[config.mk]
export PLATFORM = asap7
export DESIGN_NAME = uart_rx_cfg_flat
export DESIGN_NICKNAME = d
export VERILOG_FILES = /design/src/rtl/uart_rx_if.sv /design/src/rtl/uart_rx_cfg.sv /design/src/flat_wrapper.sv
export SDC_FILE = /design/constraint.sdc
export NUM_CORES = 1
export LEC_CHECK = 0
export BUFFER_PORTS_ARGS = -buffer_cell BUFx3_ASAP7_75t_R
export CAP_MARGIN = 30
export CORE_MARGIN = 2.5
export CORE_UTILIZATION = 47
export CORNER = BC
export DETAILED_ROUTE_END_ITERATION = 7
export HOLD_SLACK_MARGIN = 15.0
export PLACE_DENSITY = 0.66
export SYNTH_ARGS = -nofsm -noshare
export SYNTH_HDL_FRONTEND = slang
export SYNTH_SLANG_ARGS = --single-unit
[constraint.sdc]
# times in ps, capacitances in fF
create_clock -name clk -period 221 [get_ports clk]
set_clock_uncertainty 20 [all_clocks]
set_input_delay 33.15 -clock clk [delete_from_list [all_inputs] [get_ports clk]]
set_output_delay 33.15 -clock clk [all_outputs]
set_load 10 [all_outputs]
[src/rtl/uart_rx_if.sv]
// Host-side handshake bundle of the configurable UART receiver: held word,
// valid/ready pair and per-frame status flags.
interface uart_rx_if #(
    parameter int DATA_BITS = 8
);
    logic [DATA_BITS-1:0] rx_data;
    logic                 rx_valid;
    logic                 rx_ready;
    logic                 parity_err;
    logic                 frame_err;
    logic                 overrun;

    modport master (
        output rx_data, rx_valid, parity_err, frame_err, overrun,
        input  rx_ready
    );

    modport slave (
        input  rx_data, rx_valid, parity_err, frame_err, overrun,
        output rx_ready
    );
endinterface

[src/rtl/uart_rx_cfg.sv]
// Configurable UART receiver (5..9 data bits, none/odd/even parity, 1..2 stop bits).
// Define UART_RX_MAJORITY_EN for 3-sample majority voting on every bit.
module uart_rx_cfg #(
    parameter int CLK_FREQ  = 50000000,
    parameter int BAUD_RATE = 9600,
    parameter int DATA_BITS = 8,
    parameter int PARITY    = 0,
    parameter int STOP_BITS = 1
) (
    input  logic      clk,
    input  logic      rst_n,
    input  logic      rx,
    output logic      busy,
    uart_rx_if.master bus
);
    localparam int CLKS_PER_BIT = CLK_FREQ / BAUD_RATE;
    localparam int CNT_W        = $clog2(CLKS_PER_BIT);
    localparam int IDX_W        = $clog2(DATA_BITS + 1);
`ifdef UART_RX_MAJORITY_EN
    localparam int START_PT     = CLKS_PER_BIT / 2;
`else
    localparam int START_PT     = CLKS_PER_BIT / 2 - 1;
`endif
    localparam logic [CNT_W-1:0] CNT_START = CNT_W'(START_PT);
    localparam logic [CNT_W-1:0] CNT_LAST  = CNT_W'(CLKS_PER_BIT - 1);
    localparam logic [IDX_W-1:0] IDX_LAST  = IDX_W'(DATA_BITS - 1);
    localparam logic             PAR_ODD   = (PARITY == 1);

    typedef enum logic [2:0] {
        S_IDLE,
        S_START,
        S_DATA,
        S_PARITY,
        S_STOP,
        S_COMMIT
    } state_t;

    state_t               state;
    logic [CNT_W-1:0]     cnt;
    logic [IDX_W-1:0]     idx;
    logic                 stop_idx;
    logic                 armed;
    logic [DATA_BITS-1:0] shreg;
    logic                 par_acc;
    logic                 err_p;
    logic                 err_f;
    logic                 rx_p0;
    logic                 rx_p1;
    logic                 bit_val;
    logic                 bit_tick;

    logic [DATA_BITS-1:0] rx_data_r;
    logic                 rx_valid_r;
    logic                 perr_r;
    logic                 ferr_r;
    logic                 ovr_r;

    // Stage p0/p1: metastability synchroniser; idles high so reset never looks like a start.
`ifdef UART_RX_MAJORITY_EN
    logic [1:0] vote_p2;

    function automatic logic majority3(input logic a, input logic b, input logic c);
        return (a & b) | (a & c) | (b & c);
    endfunction

    always_ff @(posedge clk or negedge rst_n) begin
        if (!rst_n) begin
            rx_p0   <= 1'b1;
            rx_p1   <= 1'b1;
            vote_p2 <= 2'b11;
        end else begin
            rx_p0   <= rx;
            rx_p1   <= rx_p0;
            vote_p2 <= {vote_p2[0], rx_p1};
        end
    end

    // Decision point is mid+1: vote_p2 holds the mid-1 and mid samples.
    assign bit_val = majority3(vote_p2[1], vote_p2[0], rx_p1);
`else
    always_ff @(posedge clk or negedge rst_n) begin
        if (!rst_n) begin
            rx_p0 <= 1'b1;
            rx_p1 <= 1'b1;
        end else begin
            rx_p0 <= rx;
            rx_p1 <= rx_p0;
        end
    end

    assign bit_val = rx_p1;
`endif

    assign bit_tick = (cnt == CNT_LAST);

    // Frame FSM: sampling, error accumulation and commit into the held output.
    always_ff @(posedge clk or negedge rst_n) begin
        if (!rst_n) begin
            state      <= S_IDLE;
            cnt        <= '0;
            idx        <= '0;
            stop_idx   <= 1'b0;
            armed      <= 1'b0;
            shreg      <= '0;
            par_acc    <= 1'b0;
            err_p      <= 1'b0;
            err_f      <= 1'b0;
            rx_data_r  <= '0;
            rx_valid_r <= 1'b0;
            perr_r     <= 1'b0;
            ferr_r     <= 1'b0;
            ovr_r      <= 1'b0;
        end else begin
            ovr_r <= 1'b0;
            if (rx_valid_r && bus.rx_ready) begin
                rx_valid_r <= 1'b0;
            end

            case (state)
                S_IDLE: begin
                    cnt <= '0;
                    // Arming needs a high line first, so a stuck-low line cannot retrigger.
                    if (armed && !rx_p1) begin
                        state    <= S_START;
                        armed    <= 1'b0;
                        idx      <= '0;
                        stop_idx <= 1'b0;
                        par_acc  <= 1'b0;
                        err_p    <= 1'b0;
                        err_f    <= 1'b0;
                    end else if (rx_p1) begin
                        armed <= 1'b1;
                    end
                end

                S_START: begin
                    if (cnt == CNT_START) begin
                        cnt   <= '0;
                        state <= bit_val ? S_IDLE : S_DATA;
                    end else begin
                        cnt <= cnt + 1'b1;
                    end
                end

                S_DATA: begin
                    if (bit_tick) begin
                        cnt     <= '0;
                        shreg   <= {bit_val, shreg[DATA_BITS-1:1]};
                        par_acc <= par_acc ^ bit_val;
                        idx     <= idx + 1'b1;
                        if (idx == IDX_LAST) begin
                            state <= (PARITY != 0) ? S_PARITY : S_STOP;
                        end
                    end else begin
                        cnt <= cnt + 1'b1;
                    end
                end

                S_PARITY: begin
                    if (bit_tick) begin
                        cnt   <= '0;
                        err_p <= ((par_acc ^ bit_val) != PAR_ODD);
                        state <= S_STOP;
                    end else begin
                        cnt <= cnt + 1'b1;
                    end
                end

                S_STOP: begin
                    if (bit_tick) begin
                        cnt <= '0;
                        if (!bit_val) begin
                            err_f <= 1'b1;
                        end
                        if (STOP_BITS == 1 || stop_idx) begin
                            state <= S_COMMIT;
                        end else begin
                            stop_idx <= 1'b1;
                        end
                    end else begin
                        cnt <= cnt + 1'b1;
                    end
                end

                S_COMMIT: begin
                    state <= S_IDLE;
                    // A simultaneous accept frees the slot, so the new frame may replace the old.
                    if (!rx_valid_r || bus.rx_ready) begin
                        rx_data_r  <= shreg;
                        perr_r     <= err_p;
                        ferr_r     <= err_f;
                        rx_valid_r <= 1'b1;
                    end else begin
                        ovr_r <= 1'b1;
                    end
                end

                default: state <= S_IDLE;
            endcase
        end
    end

    assign bus.rx_data    = rx_data_r;
    assign bus.rx_valid   = rx_valid_r;
    assign bus.parity_err = perr_r;
    assign bus.frame_err  = ferr_r;
    assign bus.overrun    = ovr_r;
    assign busy           = (state != S_IDLE);

endmodule

[src/flat_wrapper.sv]
// flat-port wrapper written by rule: the top's interface ports become plain ports
module uart_rx_cfg_flat 
#(
    parameter int CLK_FREQ  = 50000000,
    parameter int BAUD_RATE = 9600,
    parameter int DATA_BITS = 8,
    parameter int PARITY    = 0,
    parameter int STOP_BITS = 1
)
  (clk, rst_n, rx, busy, bus_rx_data, bus_rx_valid, bus_parity_err, bus_frame_err, bus_overrun, bus_rx_ready);
  uart_rx_if #(.DATA_BITS(DATA_BITS)) bus_i ();
  input  logic clk;
  input  logic rst_n;
  input  logic rx;
  output logic busy;
  output wire logic [$bits(bus_i.rx_data)-1:0] bus_rx_data;
  output wire logic [$bits(bus_i.rx_valid)-1:0] bus_rx_valid;
  output wire logic [$bits(bus_i.parity_err)-1:0] bus_parity_err;
  output wire logic [$bits(bus_i.frame_err)-1:0] bus_frame_err;
  output wire logic [$bits(bus_i.overrun)-1:0] bus_overrun;
  input wire logic [$bits(bus_i.rx_ready)-1:0] bus_rx_ready;
  assign bus_rx_data = bus_i.rx_data;
  assign bus_rx_valid = bus_i.rx_valid;
  assign bus_parity_err = bus_i.parity_err;
  assign bus_frame_err = bus_i.frame_err;
  assign bus_overrun = bus_i.overrun;
  assign bus_i.rx_ready = bus_rx_ready;
  uart_rx_cfg #(.CLK_FREQ(CLK_FREQ), .BAUD_RATE(BAUD_RATE), .DATA_BITS(DATA_BITS), .PARITY(PARITY), .STOP_BITS(STOP_BITS)) u_core (.clk(clk), .rst_n(rst_n), .rx(rx), .busy(busy), .bus(bus_i));
endmodule
[asap7_excerpts/config.mk]
# Some lines of asap7/config.mk
# A value set with ?= is a default, which the design's own settings replace.
export DONT_USE_CELLS          = *x1p*_ASAP7* *xp*_ASAP7*
export DONT_USE_CELLS          += SDF* ICG*
export MIN_ROUTING_LAYER       ?= M2
export MIN_CLK_ROUTING_LAYER   ?= M4
export MAX_ROUTING_LAYER       ?= M7
[asap7_excerpts/tech.lef]
# Some lines of asap7/lef/asap7_tech_1x_201209.lef
LAYER M2
  TYPE ROUTING ;
  DIRECTION HORIZONTAL ;
  WIDTH 0.018 ;
  PITCH 0.045 0.036 ;
END M2
LAYER M3
  TYPE ROUTING ;
  DIRECTION VERTICAL ;
  PITCH 0.036 ;
  WIDTH 0.018 ;
END M3
LAYER M4
  TYPE ROUTING ;
  DIRECTION HORIZONTAL ;
  PITCH 0.048 ;
  WIDTH 0.024 ;
END M4
LAYER M5
  TYPE ROUTING ;
  DIRECTION VERTICAL ;
  PITCH 0.048 ;
  WIDTH 0.024 ;
END M5
LAYER M6
  TYPE ROUTING ;
  DIRECTION HORIZONTAL ;
  PITCH 0.064 ;
  WIDTH 0.032 ;
END M6
LAYER M7
  TYPE ROUTING ;
  DIRECTION VERTICAL ;
  PITCH 0.064 ;
  WIDTH 0.032 ;
  TYPE ROUTING ;
  DIRECTION VERTICAL ;
END M7
# Some lines of asap7/lef/asap7sc7p5t_28_R_1x_220121a.lef
SITE asap7sc7p5t
  CLASS CORE ;
  SIZE 0.054 BY 0.270 ;
END asap7sc7p5t
[asap7_excerpts/setRC.tcl]
# Some lines of asap7/setRC.tcl
# kohm/um and fF/um, for estimates until the routed wires are extracted.
set_layer_rc -layer M2 -resistance 4.62311E-02 -capacitance 1.84542E-01
set_layer_rc -layer M3 -resistance 3.63251E-02 -capacitance 1.53955E-01
set_layer_rc -layer M4 -resistance 2.03083E-02 -capacitance 1.89434E-01
set_layer_rc -layer M5 -resistance 1.93005E-02 -capacitance 1.71593E-01
set_layer_rc -layer M6 -resistance 1.18619E-02 -capacitance 1.76146E-01
set_layer_rc -layer M7 -resistance 1.25311E-02 -capacitance 1.47030E-01
set_wire_rc -signal -resistance 3.23151E-02 -capacitance 1.73323E-01
set_wire_rc -clock -resistance 5.13971E-02 -capacitance 1.44549E-01
[asap7_excerpts/cells.lib]
/* Excerpt of the cell library that the flow read, with its values unchanged. It holds, for a
   selection of cell families, the type with the most instances after synthesis of the first run.
   Some cells of the worst setup path after synthesis of the first run are included. Delay tables
   are given for some arcs of that path, cut to the rows and columns near its slews and loads. Of an
   arc's conditions, only those that set its delay on the path are kept. Units and nominal
   conditions, the same in each file, are given once. Other cells, attributes and tables are
   omitted. */
/* asap7/lib/NLDM/asap7sc7p5t_INVBUF_RVT_FF_nldm_220122.lib.gz */
library (asap7sc7p5t_INVBUF_RVT_FF_nldm_211120) {
  delay_model : table_lookup;
  capacitive_load_unit (1,ff);
  leakage_power_unit : "1pW";
  time_unit : "1ps";
  voltage_unit : "1V";
  input_threshold_pct_fall : 50;
  input_threshold_pct_rise : 50;
  nom_temperature : 0;
  nom_voltage : 0.77;
  output_threshold_pct_fall : 50;
  output_threshold_pct_rise : 50;
  slew_lower_threshold_pct_fall : 10;
  slew_lower_threshold_pct_rise : 10;
  slew_upper_threshold_pct_fall : 90;
  slew_upper_threshold_pct_rise : 90;
  operating_conditions (PVT_0P77V_0C) {
    process : 1;
    temperature : 0;
    voltage : 0.77;
  }
  lu_table_template (delay_template_7x7_x1) {
    variable_1 : input_net_transition;
    variable_2 : total_output_net_capacitance;
  }
  cell (BUFx6f_ASAP7_75t_R) {
    area : 0.1458;
    pin (Y) {
      direction : output;
      function : "A";
      timing () {
        related_pin : "A";
        timing_sense : positive_unate;
        timing_type : combinational;
        cell_fall (delay_template_7x7_x1) {
          index_1 ("5, 10, 20");
          index_2 ("2.88, 5.76");
          values ( \
            "11.6621, 13.293", \
            "13.3651, 14.9841", \
            "16.4406, 18.0847" \
          );
        }
      }
    }
    pin (A) {
      direction : input;
      capacitance : 1.33316;
      rise_capacitance : 1.33316;
      fall_capacitance : 1.32962;
    }
  }
  cell (INVx1_ASAP7_75t_R) {
    area : 0.04374;
    leakage_power () {
      value : 32.6162;
    }
    pin (Y) {
      direction : output;
      function : "!A";
    }
    pin (A) {
      direction : input;
      capacitance : 0.683716;
      rise_capacitance : 0.683678;
      fall_capacitance : 0.683716;
    }
  }
}
/* asap7/lib/NLDM/asap7sc7p5t_OA_RVT_FF_nldm_211120.lib.gz */
library (asap7sc7p5t_OA_RVT_FF_nldm_211120) {
  lu_table_template (delay_template_7x7_x1) {
    variable_1 : input_net_transition;
    variable_2 : total_output_net_capacitance;
  }
  cell (OA21x2_ASAP7_75t_R) {
    area : 0.10206;
    leakage_power () {
      value : 118.393;
    }
    pin (Y) {
      direction : output;
      function : "(A1 * B) + (A2 * B)";
      timing () {
        related_pin : "B";
        timing_sense : positive_unate;
        timing_type : combinational;
        when : "(A1 * !A2)";
        cell_rise (delay_template_7x7_x1) {
          index_1 ("10, 20");
          index_2 ("1.44, 2.88");
          values ( \
            "17.1387, 19.688", \
            "18.9316, 21.4773" \
          );
        }
      }
    }
    pin (A1) {
      direction : input;
      capacitance : 0.618357;
      rise_capacitance : 0.61012;
      fall_capacitance : 0.618357;
    }
    pin (A2) {
      direction : input;
      capacitance : 0.64849;
      rise_capacitance : 0.64849;
      fall_capacitance : 0.648421;
    }
    pin (B) {
      direction : input;
      capacitance : 0.636321;
      rise_capacitance : 0.636321;
      fall_capacitance : 0.629252;
    }
  }
}
/* asap7/lib/NLDM/asap7sc7p5t_SIMPLE_RVT_FF_nldm_211120.lib.gz */
library (asap7sc7p5t_SIMPLE_RVT_FF_nldm_250407) {
  lu_table_template (delay_template_7x7) {
    variable_1 : input_net_transition;
    variable_2 : total_output_net_capacitance;
  }
  cell (NAND2x1_ASAP7_75t_R) {
    area : 0.08748;
    cell_leakage_power : 73.0228;
    leakage_power () {
      value : 73.0228;
    }
    pin (Y) {
      direction : output;
      function : "(!A) + (!B)";
      timing () {
        related_pin : "B";
        timing_sense : negative_unate;
        timing_type : combinational;
        cell_rise (delay_template_7x7) {
          index_1 ("10, 20, 40, 80");
          index_2 ("0.72, 1.44, 2.88");
          values ( \
            "7.80387, 9.91639, 13.8902", \
            "10.0462, 12.84, 17.2648", \
            "13.3297, 16.99, 22.7989", \
            "18.2496, 23.0692, 30.6842" \
          );
        }
      }
    }
    pin (A) {
      direction : input;
      capacitance : 1.07898;
      rise_capacitance : 1.07898;
      fall_capacitance : 1.04531;
    }
    pin (B) {
      direction : input;
      capacitance : 1.08055;
      rise_capacitance : 1.07894;
      fall_capacitance : 1.08055;
    }
  }
  cell (OR3x2_ASAP7_75t_R) {
    area : 0.10206;
    pin (Y) {
      direction : output;
      function : "(A) + (B) + (C)";
      timing () {
        related_pin : "B";
        timing_sense : positive_unate;
        timing_type : combinational;
        cell_fall (delay_template_7x7) {
          index_1 ("5, 10, 20");
          index_2 ("2.88, 5.76, 11.52");
          values ( \
            "26.8267, 31.5432, 39.4717", \
            "27.8852, 32.607, 40.5387", \
            "30.1221, 34.8466, 42.7785" \
          );
        }
      }
    }
    pin (A) {
      direction : input;
      capacitance : 0.654571;
      rise_capacitance : 0.654571;
      fall_capacitance : 0.653536;
    }
    pin (B) {
      direction : input;
      capacitance : 0.613134;
      rise_capacitance : 0.601292;
      fall_capacitance : 0.613134;
    }
    pin (C) {
      direction : input;
      capacitance : 0.643408;
      rise_capacitance : 0.630368;
      fall_capacitance : 0.643408;
    }
  }
  cell (OR4x1_ASAP7_75t_R) {
    area : 0.10206;
    pin (Y) {
      direction : output;
      function : "(A) + (B) + (C) + (D)";
      timing () {
        related_pin : "B";
        timing_sense : positive_unate;
        timing_type : combinational;
        cell_fall (delay_template_7x7) {
          index_1 ("10, 20, 40, 80");
          index_2 ("0.72, 1.44, 2.88");
          values ( \
            "24.6858, 27.5613, 32.2623", \
            "26.8262, 29.6945, 34.3977", \
            "30.6761, 33.656, 38.4304", \
            "36.7553, 39.7957, 44.6894" \
          );
        }
      }
    }
    pin (A) {
      direction : input;
      capacitance : 0.65693;
      rise_capacitance : 0.65693;
      fall_capacitance : 0.65538;
    }
    pin (B) {
      direction : input;
      capacitance : 0.613645;
      rise_capacitance : 0.602144;
      fall_capacitance : 0.613645;
    }
    pin (C) {
      direction : input;
      capacitance : 0.612334;
      rise_capacitance : 0.599666;
      fall_capacitance : 0.612334;
    }
    pin (D) {
      direction : input;
      capacitance : 0.630443;
      rise_capacitance : 0.61667;
      fall_capacitance : 0.630443;
    }
  }
  cell (OR5x1_ASAP7_75t_R) {
    area : 0.11664;
    pin (Y) {
      direction : output;
      function : "(A) + (B) + (C) + (D) + (E)";
      timing () {
        related_pin : "E";
        timing_sense : positive_unate;
        timing_type : combinational;
        cell_fall (delay_template_7x7) {
          index_1 ("10, 20, 40");
          index_2 ("2.88, 5.76");
          values ( \
            "40.6736, 49.1681", \
            "42.1233, 50.6051", \
            "44.5211, 53.0345" \
          );
        }
      }
    }
    pin (A) {
      direction : input;
      capacitance : 0.56734;
      rise_capacitance : 0.56734;
      fall_capacitance : 0.565436;
    }
    pin (B) {
      direction : input;
      capacitance : 0.522478;
      rise_capacitance : 0.511084;
      fall_capacitance : 0.522478;
    }
    pin (C) {
      direction : input;
      capacitance : 0.520474;
      rise_capacitance : 0.508527;
      fall_capacitance : 0.520474;
    }
    pin (D) {
      direction : input;
      capacitance : 0.52088;
      rise_capacitance : 0.508005;
      fall_capacitance : 0.52088;
    }
    pin (E) {
      direction : input;
      capacitance : 0.561649;
      rise_capacitance : 0.547954;
      fall_capacitance : 0.561649;
    }
  }
}
/* asap7/lib/NLDM/asap7sc7p5t_SEQ_RVT_FF_nldm_220123.lib */
library (asap7sc7p5t_SEQ_RVT_FF_nldm_220123) {
  lu_table_template (delay_template_7x7) {
    variable_1 : input_net_transition;
    variable_2 : total_output_net_capacitance;
  }
  cell (DFFASRHQNx1_ASAP7_75t_R) {
    area : 0.37908;
    leakage_power () {
      value : 190.671;
    }
    pin (QN) {
      direction : output;
      function : "IQN";
      timing () {
        related_pin : "CLK";
        timing_sense : non_unate;
        timing_type : rising_edge;
        cell_fall (delay_template_7x7) {
          index_1 ("5, 10");
          index_2 ("0.72, 1.44, 2.88");
          values ( \
            "36.5224, 40.4407, 46.7566", \
            "38.0546, 41.9779, 48.2945" \
          );
        }
      }
    }
    pin (CLK) {
      direction : input;
      capacitance : 0.503152;
      rise_capacitance : 0.503152;
      fall_capacitance : 0.502958;
    }
    pin (D) {
      direction : input;
      capacitance : 0.623429;
      rise_capacitance : 0.623429;
      fall_capacitance : 0.620511;
    }
    pin (RESETN) {
      direction : input;
      capacitance : 0.802909;
      rise_capacitance : 0.802909;
      fall_capacitance : 0.800303;
    }
    pin (SETN) {
      direction : input;
      capacitance : 1.16446;
      rise_capacitance : 1.16211;
      fall_capacitance : 1.16446;
    }
    ff (IQN,IQNN) {
      clear : "!SETN";
      clocked_on : "CLK";
      next_state : "!D";
      preset : "!RESETN";
    }
  }
}
## After elaboration in Yosys (flattened, before gate mapping)

Index checks and enable logic that the tools add are counted.

- Flip-flop bits (word level): 46
- Output and inout port bits: 13
- Bits of input ports: 4

- Add/subtract/negate cells: 2
- Bitwise logic cells: 1
- Reduce and logical (&&, ||, !) cells: 20
- Mux-type cells: 28
- Equal/unequal tests: 15

Operators with widths:

| operator | number |
|---|---|
| $pmux 13 s3 | 1 |
| $mux 13 | 2 |
| $mux 3 | 6 |
| $pmux 3 s5 | 1 |
| $add 13x1->13 const B | 1 |
| $eq 13x12->1 const B | 1 |
| $eq 13x13->1 const B | 1 |
| $ne 2x1->1 const B | 6 |
| $mux 1 | 11 |
| $mux 4 | 2 |
| $pmux 4 s2 | 1 |
| $reduce_bool 2->1 | 4 |
| $eq 3x2->1 const B | 2 |
| $eq 3x3->1 const B | 2 |
| $pmux 1 s2 | 3 |
| $reduce_and 2->1 | 3 |
| $reduce_and 3->1 | 2 |
| $reduce_and 6->1 | 1 |
| $reduce_bool 3->1 | 2 |
| $add 4x1->4 const B | 1 |
| $eq 4x3->1 const B | 1 |
| $reduce_and 4->1 | 1 |
| $eq 3x1->1 const B | 1 |
| $logic_not 3->1 | 1 |
| other kinds (7) | 9 |

## Logic depth before layout (Yosys ltp)

Gate-level depths: netlist of the first run.

- Word-level depth: 4
- Gate-level depth with buffers: 7
- Depth with buffers taken out: 5

## Worst setup path before layout of the first run

OpenSTA, ideal clock, no wires.

- Path type: register to register
- Start point: register u_core.cnt[1]
- End point: register u_core.shreg[7]
- Cell stages (with the launch flop): 8
- Arrival time: 211.1 ps
- Data required time: 186.3 ps
- Library setup time: 14.7 ps
- Path slack: -24.8 ps
- Period minus slack after synthesis: 245.8 ps
- Path through: DFFASRHQNx1 > BUFx6f > OR3x2 > OR5x1 > OR4x1 > BUFx3 > NAND2x1 > OA21x2

- Longest elaborated chain between the ends: 2

Ends and longest elaborated chain:

| item | RTL line | RTL |
|---|---|---|
| from (decl) | uart_rx_cfg.sv:39 | `logic [CNT_W-1:0] cnt;` |
| from (signal assigned) | uart_rx_cfg.sv:141 | `cnt <= cnt + 1'b1;` |
| from (signal assigned) | uart_rx_cfg.sv:155 | `cnt <= cnt + 1'b1;` |
| from (signal assigned) | uart_rx_cfg.sv:165 | `cnt <= cnt + 1'b1;` |
| $eq 13x13->1 | uart_rx_cfg.sv:94 | `assign bit_tick = (cnt == CNT_LAST);` |
| $reduce_and 2->1 (no line) | - |  |
| to (signal assigned) | uart_rx_cfg.sv:148 | `shreg <= {bit_val, shreg[DATA_BITS-1:1]};` |
| to (decl) | uart_rx_cfg.sv:43 | `logic [DATA_BITS-1:0] shreg;` |

No other way between the ends.
A chain may end at the register's enable or synchronous reset.

## Worst setup path after layout of the first run

- Start point: register u_core.cnt[1]
- End point: register u_core.cnt[11]

- Longest elaborated chain between the ends: 3

Ends and longest elaborated chain:

| item | RTL line | RTL |
|---|---|---|
| $add 13x1->13 (tied with other cells) | - |  |
| $mux 13, on equally long branches | - |  |
| $pmux 13 s3 (*) | uart_rx_cfg.sv:119 | `case (state)` |

Mark *: on every way between the ends. The rest lies on a longest branch, timed or not.

## The excerpt's cells in the synthesized netlist of the first run

Cells by type:

| cell type | number | area (µm²) |
|---|---|---|
| DFFASRHQNx1 | 46 | 17.438 |
| INVx1 | 34 | 1.487 |
| OA21x2 | 25 | 2.552 |
| NAND2x1 | 20 | 1.750 |
| OR5x1 | 6 | 0.700 |
| OR4x1 | 4 | 0.408 |
| BUFx6f | 2 | 0.292 |
| OR3x2 | 1 | 0.102 |
| other types (22) | 108 | 11.795 |
| total | 246 | 36.523 |

## Cell delays on the worst setup path before layout of the first run

OpenSTA, ideal clock, no wires.

- Path type: register to register
- Clock arrival at the launching flip-flop: 0.0 ps

Arc by arc:

| cell type | pins | edge in and out | input transition (ps) | fanout | load capacitance (fF) | cell delay (ps) | output arrival (ps) |
|---|---|---|---|---|---|---|---|
| DFFASRHQNx1 | CLK -> QN | rise -> fall | 0.0 | 1 | 1.33 | 38.3 | 38.3 |
| BUFx6f | A -> Y | fall -> fall | 18.3 | 6 | 5.63 | 17.5 | 55.8 |
| OR3x2 | B -> Y | fall -> fall | 8.5 | 4 | 2.92 | 27.6 | 83.4 |
| OR5x1 | E -> Y | fall -> fall | 14.2 | 5 | 4.05 | 44.7 | 128.2 |
| OR4x1 | B -> Y | fall -> fall | 28.3 | 3 | 1.91 | 32.9 | 161.1 |
| BUFx3 | A -> Y | fall -> fall | 16.3 | 10 | 10.45 | 24.0 | 185.0 |
| NAND2x1 | B -> Y | fall -> rise | 20.3 | 1 | 0.64 | 9.8 | 194.8 |
| OA21x2 | B -> Y | rise -> rise | 13.5 | 1 | 0.62 | 16.3 | 211.1 |

- Arrival time: 211.1 ps
- Data required time: 186.3 ps
- Path slack: -24.8 ps

==> results of run 1 <==
-- routing by layer --
metal	vias to the layer above	share of wire [%]	wire length, um	GRT usage, %
M7	-	0	0	0
M6	0	0	0	0
M5	2	1.3	9	0.894
M4	19	9.9	69	1.84
M3	138	48	334	8.53
M2	1448	41	285	10.5
M1	1015	-	-	-
-- worst max-delay path by stage --
stage	start	endpoint	slack, ps	cells after the start
2_1_floorplan	u_core.cnt[1]	u_core.cnt[11]	-20	6
3_3_place_gp	u_core.cnt[1]	u_core.cnt[3]	2	6
3_5_place_dp	u_core.cnt[0]	u_core.cnt[1]	-1	6
4_1_cts	u_core.cnt[1]	u_core.cnt[11]	-2	5
5_1_grt	u_core.cnt[1]	u_core.cnt[11]	-7	5
6_report	u_core.cnt[1]	u_core.cnt[11]	-4	5
-- critical path: stages (launching register included) --
cell and delay [ps]:
DFFASRHQNx1_ASAP7_75t_R 47, OR3x2_ASAP7_75t_R 29, OR5x1_ASAP7_75t_R 39, OR5x1_ASAP7_75t_R 37
XNOR2x2_ASAP7_75t_R 24, OA21x2_ASAP7_75t_R 15
-- synthesized netlist by cell type --
cell                     count
DFFASRHQNx1_ASAP7_75t_R     46
INVx1_ASAP7_75t_R           34
OA21x2_ASAP7_75t_R          25
NAND2x1_ASAP7_75t_R         20
OR3x1_ASAP7_75t_R           12
AND2x2_ASAP7_75t_R          11
AOI21x1_ASAP7_75t_R         11
OAI21x1_ASAP7_75t_R         11
AND3x1_ASAP7_75t_R           8
AO21x1_ASAP7_75t_R           7
BUFx2_ASAP7_75t_R            7
OA211x2_ASAP7_75t_R          7
XNOR2x2_ASAP7_75t_R          7
NOR2x1_ASAP7_75t_R           6
OR5x1_ASAP7_75t_R            6
OR4x1_ASAP7_75t_R            4
AND4x1_ASAP7_75t_R           3
AND5x1_ASAP7_75t_R           3
XOR2x2_ASAP7_75t_R           3
AO31x2_ASAP7_75t_R           2
BUFx6f_ASAP7_75t_R           2
OA31x2_ASAP7_75t_R           2
OR2x2_ASAP7_75t_R            2
AO32x1_ASAP7_75t_R           1
BUFx3_ASAP7_75t_R            1
NAND3x1_ASAP7_75t_R          1
NOR3x1_ASAP7_75t_R           1
OAI22x1_ASAP7_75t_R          1
OR3x2_ASAP7_75t_R            1
TIEHIx1_ASAP7_75t_R          1
-- layout make-up --
| type | count | share of cell area [%] |
|---|---|---|
| Sequential cell | 46 | 37.3 |
| Multi-Input combinational cell | 156 | 36.7 |
| Timing Repair Buffer | 68 | 12.9 |
| Tie cell | 46 | 4.30 |
| Tap cell | 62 | 3.87 |
| Inverter | 34 | 3.24 |
| Clock buffer | 7 | 1.43 |
| Clock inverter | 1 | 0.218 |
-- what timing repair did --
action	CTS	global route
setup buffers	6	2
endpoints found under the hold margin	51	0
hold buffers	15	0
pin swaps	2	4
setup endpoints to repair	9	17
cloned	1	0
resized for setup	9	6
-- power groups by stage --
stage	logic, uW	registers (uW)	clock network (uW)
5_1_grt	801	355	185
3_5_place_dp	715	359	0
3_3_place_gp	711	357	0
6_report	772	352	176
2_1_floorplan	571	360	0
4_1_cts	755	352	177
-- flip-flops by register name, indices dropped and copies added (netlist names), 3 cells and up --
register and count:
u_core.bus.rx_data 8, u_core.cnt 13, u_core.idx 4, u_core.shreg 8
u_core.state 3
-- stage by stage --
step                      power (uW)  worst slack [ps]  area [um2]  utilization [%]
after floorplan                  931             -19.9        38.6                -
after CTS                       1280             -2.42        46.4             63.3
after global placement          1070              1.78        43.6             59.5
after global routing            1340             -7.13        46.7             63.8
after detailed placement        1070             -1.36        43.6             59.5
final                           1300             -3.77        46.7             63.8
-- cell families (layout without fill, tap and decap cells) --
logic type	Yosys count	in the layout	share of synthesized area [%]
simple gates	78	78	20.1
compound gates	67	68	21.1
flops	46	46	47.7
buf+inv	44	110	6.51
xor+xnor	10	10	4.39
other cells	1	46	0.120
==> flow_metrics.env, run 1 <==
export IMPL_power_share_sequential_pct=27.0
export IMPL_clk_root_buffer_cell="BUFx2_ASAP7_75t_R"
export IMPL_netlist_cell_type_count=30
export IMPL_sequential_cell_area_um2=17.4
export IMPL_crit_path_max_fanout=4
export IMPL_instances_no_fill=420
export IMPL_arrival_ps=234
export IMPL_max_vdd_ir_drop_mv=6.98
export IMPL_grt_overflow=0
export IMPL_antenna_left=0
export IMPL_fmax_mhz=4450
export IMPL_synthesized_flop_and_latch_total=46
export IMPL_dp_hpwl_um=512
export IMPL_grt_first_pass_wirelength_mm=1.16
export IMPL_port_buffers=16
export IMPL_clkTransAtPathRegs_ps=32
export IMPL_clock_latency_on_the_worst_skew_pair_ps=42
export IMPL_die_height_um=13.8
export IMPL_clockPowerShare_pct=13.6
export IMPL_setup_viol_count_final=4
export IMPL_max_cap_violations=0
export IMPL_final_common_cell="BUFx3_ASAP7_75t_R"
export IMPL_place_congestion=0.577
export IMPL_detailroute_via_count=2622
export IMPL_cts_tree="built"
export IMPL_finalHoldWorstSlack_ps=19.5
export IMPL_fin_tns_setup_ps=-8.85
export IMPL_rsz_0062_raised_after_global_routing="yes"
export IMPL_num_nets_final=361
export IMPL_origin_of_the_worst_min_delay_path="bus_rx_ready"
export IMPL_drive_gt1_share_pct=39.9
export IMPL_synthesis_yosys_warnings=1
export IMPL_worst_slack_ps=-3.77
export IMPL_grt_start_max_net_pins=30
export IMPL_total_switching_power_uw=582
export IMPL_timing_rr_start="u_core.cnt[1]"
export IMPL_die_area_um2=191
export IMPL_result_of_the_run="complete, but fails checks"
export IMPL_crit_type="register to register"
export IMPL_num_rows=31
export IMPL_p_int_uw=718
export IMPL_worst_setup_path_end_kind="register"
export IMPL_multi_input_area_um2=17.2
export IMPL_combPwrFrac_pct=59.4
export IMPL_worst_hold_path_endpoint="u_core.bus.overrun"
export IMPL_timing_final_max_slew_violations=0
export IMPL_start_util_pct=49.9
export IMPL_syn_std_cell_area_um2=36.5
export IMPL_fillers=385
export IMPL_min_delay_path_depth=6
export IMPL_top_library_cells_by_usage_in_the_layout_fill_and_taps_aside="48 x BUFx3_ASAP7_75t_R, 46 x DFFASRHQNx1_ASAP7_75t_R, 46 x TIEHIx1_ASAP7_75t_R"
export IMPL_die_x_um=13.8
export IMPL_seq_area_frac_synth_pct=47.7
export IMPL_synth_cells=246
export IMPL_initialDrtViolationCount=60
export IMPL_startpoint_type="register"
export IMPL_avgViaCountPerCell=6.24
export IMPL_yosys_area_top_type_share_pct=47.7
export IMPL_finalWirelength_um=699
export IMPL_yosysTopAreaCell="DFFASRHQNx1_ASAP7_75t_R"
export IMPL_first_global_vias=2423
export IMPL_reg2reg_slack_ps=-4
export IMPL_avgSynthCellArea_um2=0.148
export IMPL_grtUsageTotal_pct=4.47
export IMPL_switching_share_pct=44.8
export IMPL_holdCritPathClass="input port to register"
export IMPL_placeableCoreArea_um2=73.2
export IMPL_clock_sinks=46
export IMPL_num_io_pins=17
export IMPL_powerDensity_mw_per_mm2=27800
export IMPL_remaining_drc_errors=0
export IMPL_worst_slew_margin_relative_to_its_limit_pct=69.7
export IMPL_r2r_cells=5
export IMPL_drt_first_pass_iters=3
export IMPL_placed_cells=389
export IMPL_clock_path_buffers=2
export IMPL_cellLeakagePower_uw=0.0250
export IMPL_synth_top_cells_by_area="DFFASRHQNx1_ASAP7_75t_R 48%, OA21x2_ASAP7_75t_R 7.0%, NAND2x1_ASAP7_75t_R 4.8%"
export IMPL_area_growth_synth_to_final_pct=28.0
export IMPL_slew_of_the_pin_with_the_lowest_slew_margin_ps=97.0
export IMPL_cts_htree_levels=2
export IMPL_finalHoldViolations=0
export IMPL_diodes=0
export IMPL_tritoncts_num_buffers=5
export IMPL_average_wire_per_standard_cell_um=1.66
export IMPL_timing_critical_path_required_ps=230
export IMPL_final_min_period_over_clock_period_pct=102
export IMPL_r2r_end="u_core.cnt[11]"
export IMPL_finalWorstPathRequiredPeriod_ps=225
export IMPL_failing_checks="setup timing"
Power figures use the tool's default switching activity.
==> run 2, diff against run 1 <==
--- a/config.mk
+++ b/config.mk
@@ -12,7 +12,7 @@
 export CORNER = BC
 export DETAILED_ROUTE_END_ITERATION = 7
 export HOLD_SLACK_MARGIN = 15.0
-export PLACE_DENSITY = 0.66
+export PLACE_DENSITY_LB_ADDON = 0.12
 export SYNTH_ARGS = -nofsm -noshare
 export SYNTH_HDL_FRONTEND = slang
 export SYNTH_SLANG_ARGS = --single-unit
==> run 2 against run 1 <==
Net effect: the flow still finishes with violations (setup timing); routed wire length shrank 3.1%; combinational power shrank 0.8%; die area is the same; register-to-register slack lost 2 ps; hold slack lost 6.7 ps; clock power is essentially flat; setup slack lost 1.9 ps; global-route usage shrank 0.11 points; non-clock buffer count shrank 5; sequential share of layout area grew 0.18 points; first-iteration DRC count shrank 42%; final cell count shrank 1.2%; critical path type unchanged; largest power group unchanged.
==> flow_metrics.env, run 2 (same netlist as run 1, synthesis figures left out) <==
export IMPL_result_of_the_run="complete, but fails checks"
export IMPL_failing_checks="setup timing"
export IMPL_worst_setup_path_end_kind="register"
export IMPL_cellLeakagePower_uw=0.0249
export IMPL_timing_critical_path_required_ps=230
export IMPL_finalWirelength_um=677
export IMPL_clock_sinks=46
export IMPL_worst_slack_ps=-5.67
export IMPL_r2r_end="u_core.cnt[11]"
export IMPL_timing_final_max_slew_violations=0
export IMPL_reg2reg_slack_ps=-6
export IMPL_setup_viol_count_final=3
export IMPL_cp_top_family="simple AND/OR/NAND/NOR gates"
export IMPL_placeableCoreArea_um2=73.2
export IMPL_final_min_period_over_clock_period_pct=103
export IMPL_top_register="u_core.cnt"
export IMPL_avgViaCountPerCell=6.20
export IMPL_num_nets_final=356
export IMPL_drive_gt1_share_pct=39.7
export IMPL_arrival_ps=236
export IMPL_place_congestion=0.553
export IMPL_clock_latency_on_the_worst_skew_pair_ps=43
export IMPL_grt_overflow=0
export IMPL_die_height_um=13.8
export IMPL_startpoint_type="register"
export IMPL_path_cells="OR3x2, OR5x1, OR5x1, XNOR2x2, OA21x2"
export IMPL_worst_slew_margin_relative_to_its_limit_pct=51.2
export IMPL_timing_critical_path_mode_cell="OR5x1_ASAP7_75t_R"
export IMPL_finalHoldViolations=0
export IMPL_grt_start_max_net_pins=47
export IMPL_final_core_util_pct=63.5
export IMPL_max_cap_violations=0
export IMPL_timing_rr_start="u_core.cnt[0]"
export IMPL_holdCritPathClass="input port to asynchronous set/reset pin"
export IMPL_sequential_cell_area_um2=17.4
export IMPL_dp_hpwl_um=500
export IMPL_die_area_um2=191
export IMPL_route_layer_m2_wl_um=283
export IMPL_slew_of_the_pin_with_the_lowest_slew_margin_ps=156
export IMPL_remaining_drc_errors=0
export IMPL_top_library_cells_by_usage_in_the_layout_fill_and_taps_aside="46 x DFFASRHQNx1_ASAP7_75t_R, 46 x TIEHIx1_ASAP7_75t_R, 45 x BUFx3_ASAP7_75t_R"
export IMPL_average_wire_per_standard_cell_um=1.63
export IMPL_clk_root_buffer_cell="BUFx2_ASAP7_75t_R"
export IMPL_gr_usage_m4_pct=1.39
export IMPL_dpl_worst_slack_ps=0.960
export IMPL_rsz_0062_raised_after_global_routing="yes"
export IMPL_first_global_vias=2330
export IMPL_crit_slowest_cell="DFFASRHQNx1_ASAP7_75t_R"
export IMPL_crit_path_max_fanout=4
export IMPL_clkTransAtPathRegs_ps=35
export IMPL_grt_first_pass_wirelength_mm=1.13
export IMPL_crit_path_max_incr_delay_ps=47
export IMPL_r2r_cells=5
export IMPL_num_rows=31
export IMPL_cts_htree_levels=2
export IMPL_powerDensity_mw_per_mm2=27800
export IMPL_port_buffers=16
export IMPL_fin_tns_setup_ps=-12.0
export IMPL_num_io_pins=17
export IMPL_clock_path_buffers=2
export IMPL_largest_register_ffs=13
export IMPL_multi_input_area_um2=17.3
export IMPL_fillers=378
export IMPL_globalRoutem3Util_pct=8.77
export IMPL_grtUsageTotal_pct=4.36
export IMPL_detailroute_via_count=2572
export IMPL_cts_tree="built"
export IMPL_max_vdd_ir_drop_mv=8.67
export IMPL_antenna_left=0
export IMPL_start_util_pct=49.9
export IMPL_wl_m3_um=327
export IMPL_m4_wirelength_um=51
export IMPL_tritoncts_num_buffers=5
export IMPL_diodes=0
export IMPL_global_route_layer_with_the_greatest_usage="M2"
export IMPL_fmax_mhz=4410
export IMPL_finalWorstPathRequiredPeriod_ps=227
export IMPL_groute_layer_m2_usage_pct=9.97
export IMPL_initialDrtViolationCount=35
export IMPL_area_growth_synth_to_final_pct=27.4
export IMPL_die_x_um=13.8
export IMPL_crit_type="register to register"
export IMPL_path_buf_inv=0
export IMPL_drt_first_pass_iters=2
export IMPL_finalHoldWorstSlack_ps=12.7
run 2: changes by cell type in the layout (fill, tap and decap cells not counted), sizes merged:
cell	change
INV	+1
BUF	-6
run 2: power breakdown:
part / internal (uW) / total, uW / switching (uW)
logic: 321 / 766 / 445
clock network: 69.2 / 179 / 109
registers: 321 / 351 / 30.2
total: 711 / 1300 / 585
run 2: what timing repair did:
action / CTS / global route
setup buffers: 4 / 3
hold endpoints to repair: 51 / 0
pin swaps: 1 / 7
hold buffers: 12 / 0
setup endpoints to repair: 9 / 33
gates resized for setup: 7 / 7
cloned: 1 / 0
run 2: worst max-delay path by stage:
| stage | to | start | slack, ps | depth (start not counted) |
|---|---|---|---|---|
| 2_1_floorplan | u_core.cnt[11] | u_core.cnt[1] | -20 | 6 |
| 3_3_place_gp | u_core.cnt[11] | u_core.cnt[2] | 3 | 5 |
| 3_5_place_dp | u_core.cnt[12] | u_core.cnt[0] | 1 | 6 |
| 4_1_cts | u_core.cnt[11] | u_core.cnt[0] | -5 | 5 |
| 5_1_grt | u_core.cnt[11] | u_core.cnt[0] | -10 | 5 |
| 6_report | u_core.cnt[11] | u_core.cnt[0] | -6 | 5 |
run 2: stage by stage:
stage,area [um2],total power [uW],instances
floorplan,38.6,931,291
global placement,43.5,1070,388
detailed placement,43.5,1070,388
CTS,45.7,1280,412
global route,46.5,1340,415
finish,46.5,1300,415
run 2: metal layers:
layer	vias up	part of all wire (%)
M3	125	48
M5	0	1.9
M2	1424	42
M6	0	0
M7	-	0
M4	18	7.5
M1	1005	-
run 2: layout make-up:
cell class	instances	area share, %
inverters	34	3.29
clock inverters	2	0.407
repair buffers	63	12.2
multi-input cells	156	37.2
flip-flops and latches	46	37.5
well taps	62	3.89
tie cells	46	4.32
clock buffers	6	1.28
run 2: worst reg2reg max path, stage delays in order (launching register included):
cell and delay (ps):
DFFASRHQNx1_ASAP7_75t_R 47, OR3x2_ASAP7_75t_R 29, OR5x1_ASAP7_75t_R 41, OR5x1_ASAP7_75t_R 38, XNOR2x2_ASAP7_75t_R 24, OA21x2_ASAP7_75t_R 15
==> run 3, diff against run 2 <==
--- a/config.mk
+++ b/config.mk
@@ -10,6 +10,7 @@
 export CORE_MARGIN = 2.5
 export CORE_UTILIZATION = 47
 export CORNER = BC
+export CTS_BUF_LIST = BUFx8_ASAP7_75t_R
 export DETAILED_ROUTE_END_ITERATION = 7
 export HOLD_SLACK_MARGIN = 15.0
 export PLACE_DENSITY_LB_ADDON = 0.12
==> constraint.sdc (replaced) <==
# times in ps, capacitances in fF
create_clock -name clk -period 277 [get_ports clk]
set_clock_uncertainty 20 [all_clocks]
set_input_delay 41.55 -clock clk [delete_from_list [all_inputs] [get_ports clk]]
set_output_delay 41.55 -clock clk [all_outputs]
set_load 10 [all_outputs]
==> run 3 against run 2 <==
Net effect: utilization decreased by 4.6 points; the flow now finishes without violations; flip-flop and latch count unchanged; total power decreased by 23%; design area decreased by 7.3%; combinational power decreased by 29%.
==> flow_metrics.env, run 3 (same netlist as run 1, synthesis figures left out) <==
export IMPL_result_of_the_run="finished clean"
export IMPL_rsz_0062_raised_after_global_routing="no"
export IMPL_clkTransAtPathRegs_ps=14
export IMPL_area_growth_synth_to_final_pct=18.1
export IMPL_timing_rr_start="u_core.cnt[2]"
export IMPL_place_congestion=0.524
export IMPL_die_height_um=13.8
export IMPL_num_nets_final=325
export IMPL_setup_viol_count_final=0
export IMPL_reg2reg_slack_ps=27
export IMPL_first_global_vias=2256
export IMPL_avgViaCountPerCell=6.20
export IMPL_remaining_drc_errors=0
export IMPL_gr_usage_m4_pct=1.23
export IMPL_grt_start_max_net_pins=33
export IMPL_startpoint_type="register"
export IMPL_slew_of_the_pin_with_the_lowest_slew_margin_ps=81.4
export IMPL_clock_latency_on_the_worst_skew_pair_ps=37
export IMPL_power_uw=993
export IMPL_num_rows=31
export IMPL_cp_top_family="simple AND/OR/NAND/NOR gates"
export IMPL_wl_m3_um=301
export IMPL_port_buffers=16
export IMPL_crit_path_max_incr_delay_ps=52
export IMPL_crit_type="register to register"
export IMPL_holdCritPathClass="input port to asynchronous set/reset pin"
export IMPL_fmax_mhz=4000
export IMPL_finalHoldViolations=0
export IMPL_route_layer_m2_wl_um=253
export IMPL_postLayoutCellArea_um2=43.1
export IMPL_clock_path_buffers=2
export IMPL_total_switching_power_uw=440
export IMPL_diodes=0
export IMPL_m4_wirelength_um=36
export IMPL_num_io_pins=17
export IMPL_start_util_pct=49.9
export IMPL_crit_slowest_cell="DFFASRHQNx1_ASAP7_75t_R"
export IMPL_timing_critical_path_required_ps=279
export IMPL_clockPowerShare_pct=16.7
export IMPL_initialDrtViolationCount=94
export IMPL_arrival_ps=252
export IMPL_finalWirelength_um=606
export IMPL_max_cap_violations=0
export IMPL_final_min_period_over_clock_period_pct=90.4
export IMPL_placed_cells=366
export IMPL_globalRoutem3Util_pct=7.80
export IMPL_timing_final_max_slew_violations=0
export IMPL_clk_root_buffer_cell="BUFx8_ASAP7_75t_R"
export IMPL_top_library_cells_by_usage_in_the_layout_fill_and_taps_aside="46 x DFFASRHQNx1_ASAP7_75t_R, 46 x TIEHIx1_ASAP7_75t_R, 34 x INVx1_ASAP7_75t_R"
export IMPL_dp_hpwl_um=443
export IMPL_cellLeakagePower_uw=0.0204
export IMPL_tritoncts_num_buffers=5
export IMPL_p_int_uw=553
export IMPL_switching_share_pct=44.3
export IMPL_average_wire_per_standard_cell_um=1.58
export IMPL_drive_gt1_share_pct=31.2
export IMPL_largest_register_ffs=13
export IMPL_path_cells="OR3x2, OR5x1, OR4x1, OA211x2, OAI21x1"
export IMPL_r2r_cells=5
export IMPL_worst_slew_margin_relative_to_its_limit_pct=74.5
export IMPL_clock_sinks=46
export IMPL_die_area_um2=191
export IMPL_dpl_cell_area_um2=41.4
export IMPL_antenna_left=0
export IMPL_drt_first_pass_iters=4
export IMPL_global_route_layer_with_the_greatest_usage="M2"
export IMPL_power_share_sequential_pct=28.8
export IMPL_powerDensity_mw_per_mm2=23000
export IMPL_top_register="u_core.cnt"
export IMPL_fin_tns_setup_ps=0
export IMPL_groute_layer_m2_usage_pct=8.86
export IMPL_r2r_end="u_core.par_acc"
export IMPL_cts_repair_resized=0
export IMPL_grt_overflow=0
export IMPL_worst_setup_path_end_kind="register"
export IMPL_cts_tree="built"
export IMPL_die_x_um=13.8
export IMPL_max_vdd_ir_drop_mv=6.04
export IMPL_combPwrFrac_pct=54.5
export IMPL_finalWorstPathRequiredPeriod_ps=250
export IMPL_cts_htree_levels=2
export IMPL_path_buf_inv=0
export IMPL_placeableCoreArea_um2=73.2
export IMPL_crit_path_max_fanout=6
export IMPL_grtUsageTotal_pct=3.89
export IMPL_instances_no_fill=383
export IMPL_detailroute_via_count=2375
export IMPL_grt_first_pass_wirelength_mm=1.03
## run 3: cell types whose count changed in the layout (fill, tap and decap cells not counted), moves of 2 or more
cell,delta
AND3x1_ASAP7_75t_R,+3
BUFx3_ASAP7_75t_R,-22
BUFx2_ASAP7_75t_R,-7
BUFx8_ASAP7_75t_R,+5
AND3x4_ASAP7_75t_R,-2
INVx1_ASAP7_75t_R,+2
BUFx6f_ASAP7_75t_R,-5
## run 3: area by class of cell
class / instances / area, um2
Tie cell: 46 / 2.01
Clock inverter: 2 / 0.117
Sequential cell: 46 / 17.4
Inverter: 34 / 1.49
Fill cell: 420 / 30.1
Multi-Input combinational cell: 155 / 16.7
Timing Repair Buffer: 33 / 2.74
Tap cell: 62 / 1.81
Clock buffer: 5 / 0.875
## run 3: repair_timing
| action | CTS | global route |
|---|---|---|
| endpoints found under the hold margin | 49 | 0 |
| setup buffers | 0 | 0 |
| hold buffers | 10 | 0 |
## run 3: power groups by stage
stage | registers, uW | clock network, uW | logic [uW]
after global placement | 291 | 0 | 538
after CTS | 287 | 168 | 546
after global routing | 289 | 175 | 564
final | 286 | 166 | 541
after detailed placement | 291 | 0 | 539
after floorplan | 287 | 0 | 453
## run 3: worst max path at each step
stage	startpoint	to	cells past startpoint
floorplan	u_core.cnt[1]	u_core.shreg[7]	7
CTS	u_core.cnt[2]	u_core.par_acc	5
global route	u_core.cnt[2]	u_core.par_acc	5
global placement	u_core.cnt[2]	u_core.par_acc	5
detailed placement	u_core.cnt[2]	u_core.par_acc	5
finish	u_core.cnt[2]	u_core.par_acc	5
## run 3: stage by stage
step                      worst slack, ps  hold slack [ps]  util, %
after floorplan                      31.2            -4.24        -
after global placement               32.5             11.5     56.6
after detailed placement             31.4             12.3     56.6
after CTS                            28.1             17.1     58.9
after global routing                 21.3             16.0     58.9
final                                26.7             15.8     58.9
## run 3: per-layer routing
layer,share of wire [%],vias up
M4,5.9,14
M5,2.5,0
M3,50,84
M1,-,940
M6,0,0
M7,0,-
M2,42,1337
## run 3: tightest hold or removal path: stages
cell,delay (ps)
BUFx2_ASAP7_75t_R,10
BUFx2_ASAP7_75t_R,11
BUFx3_ASAP7_75t_R,28
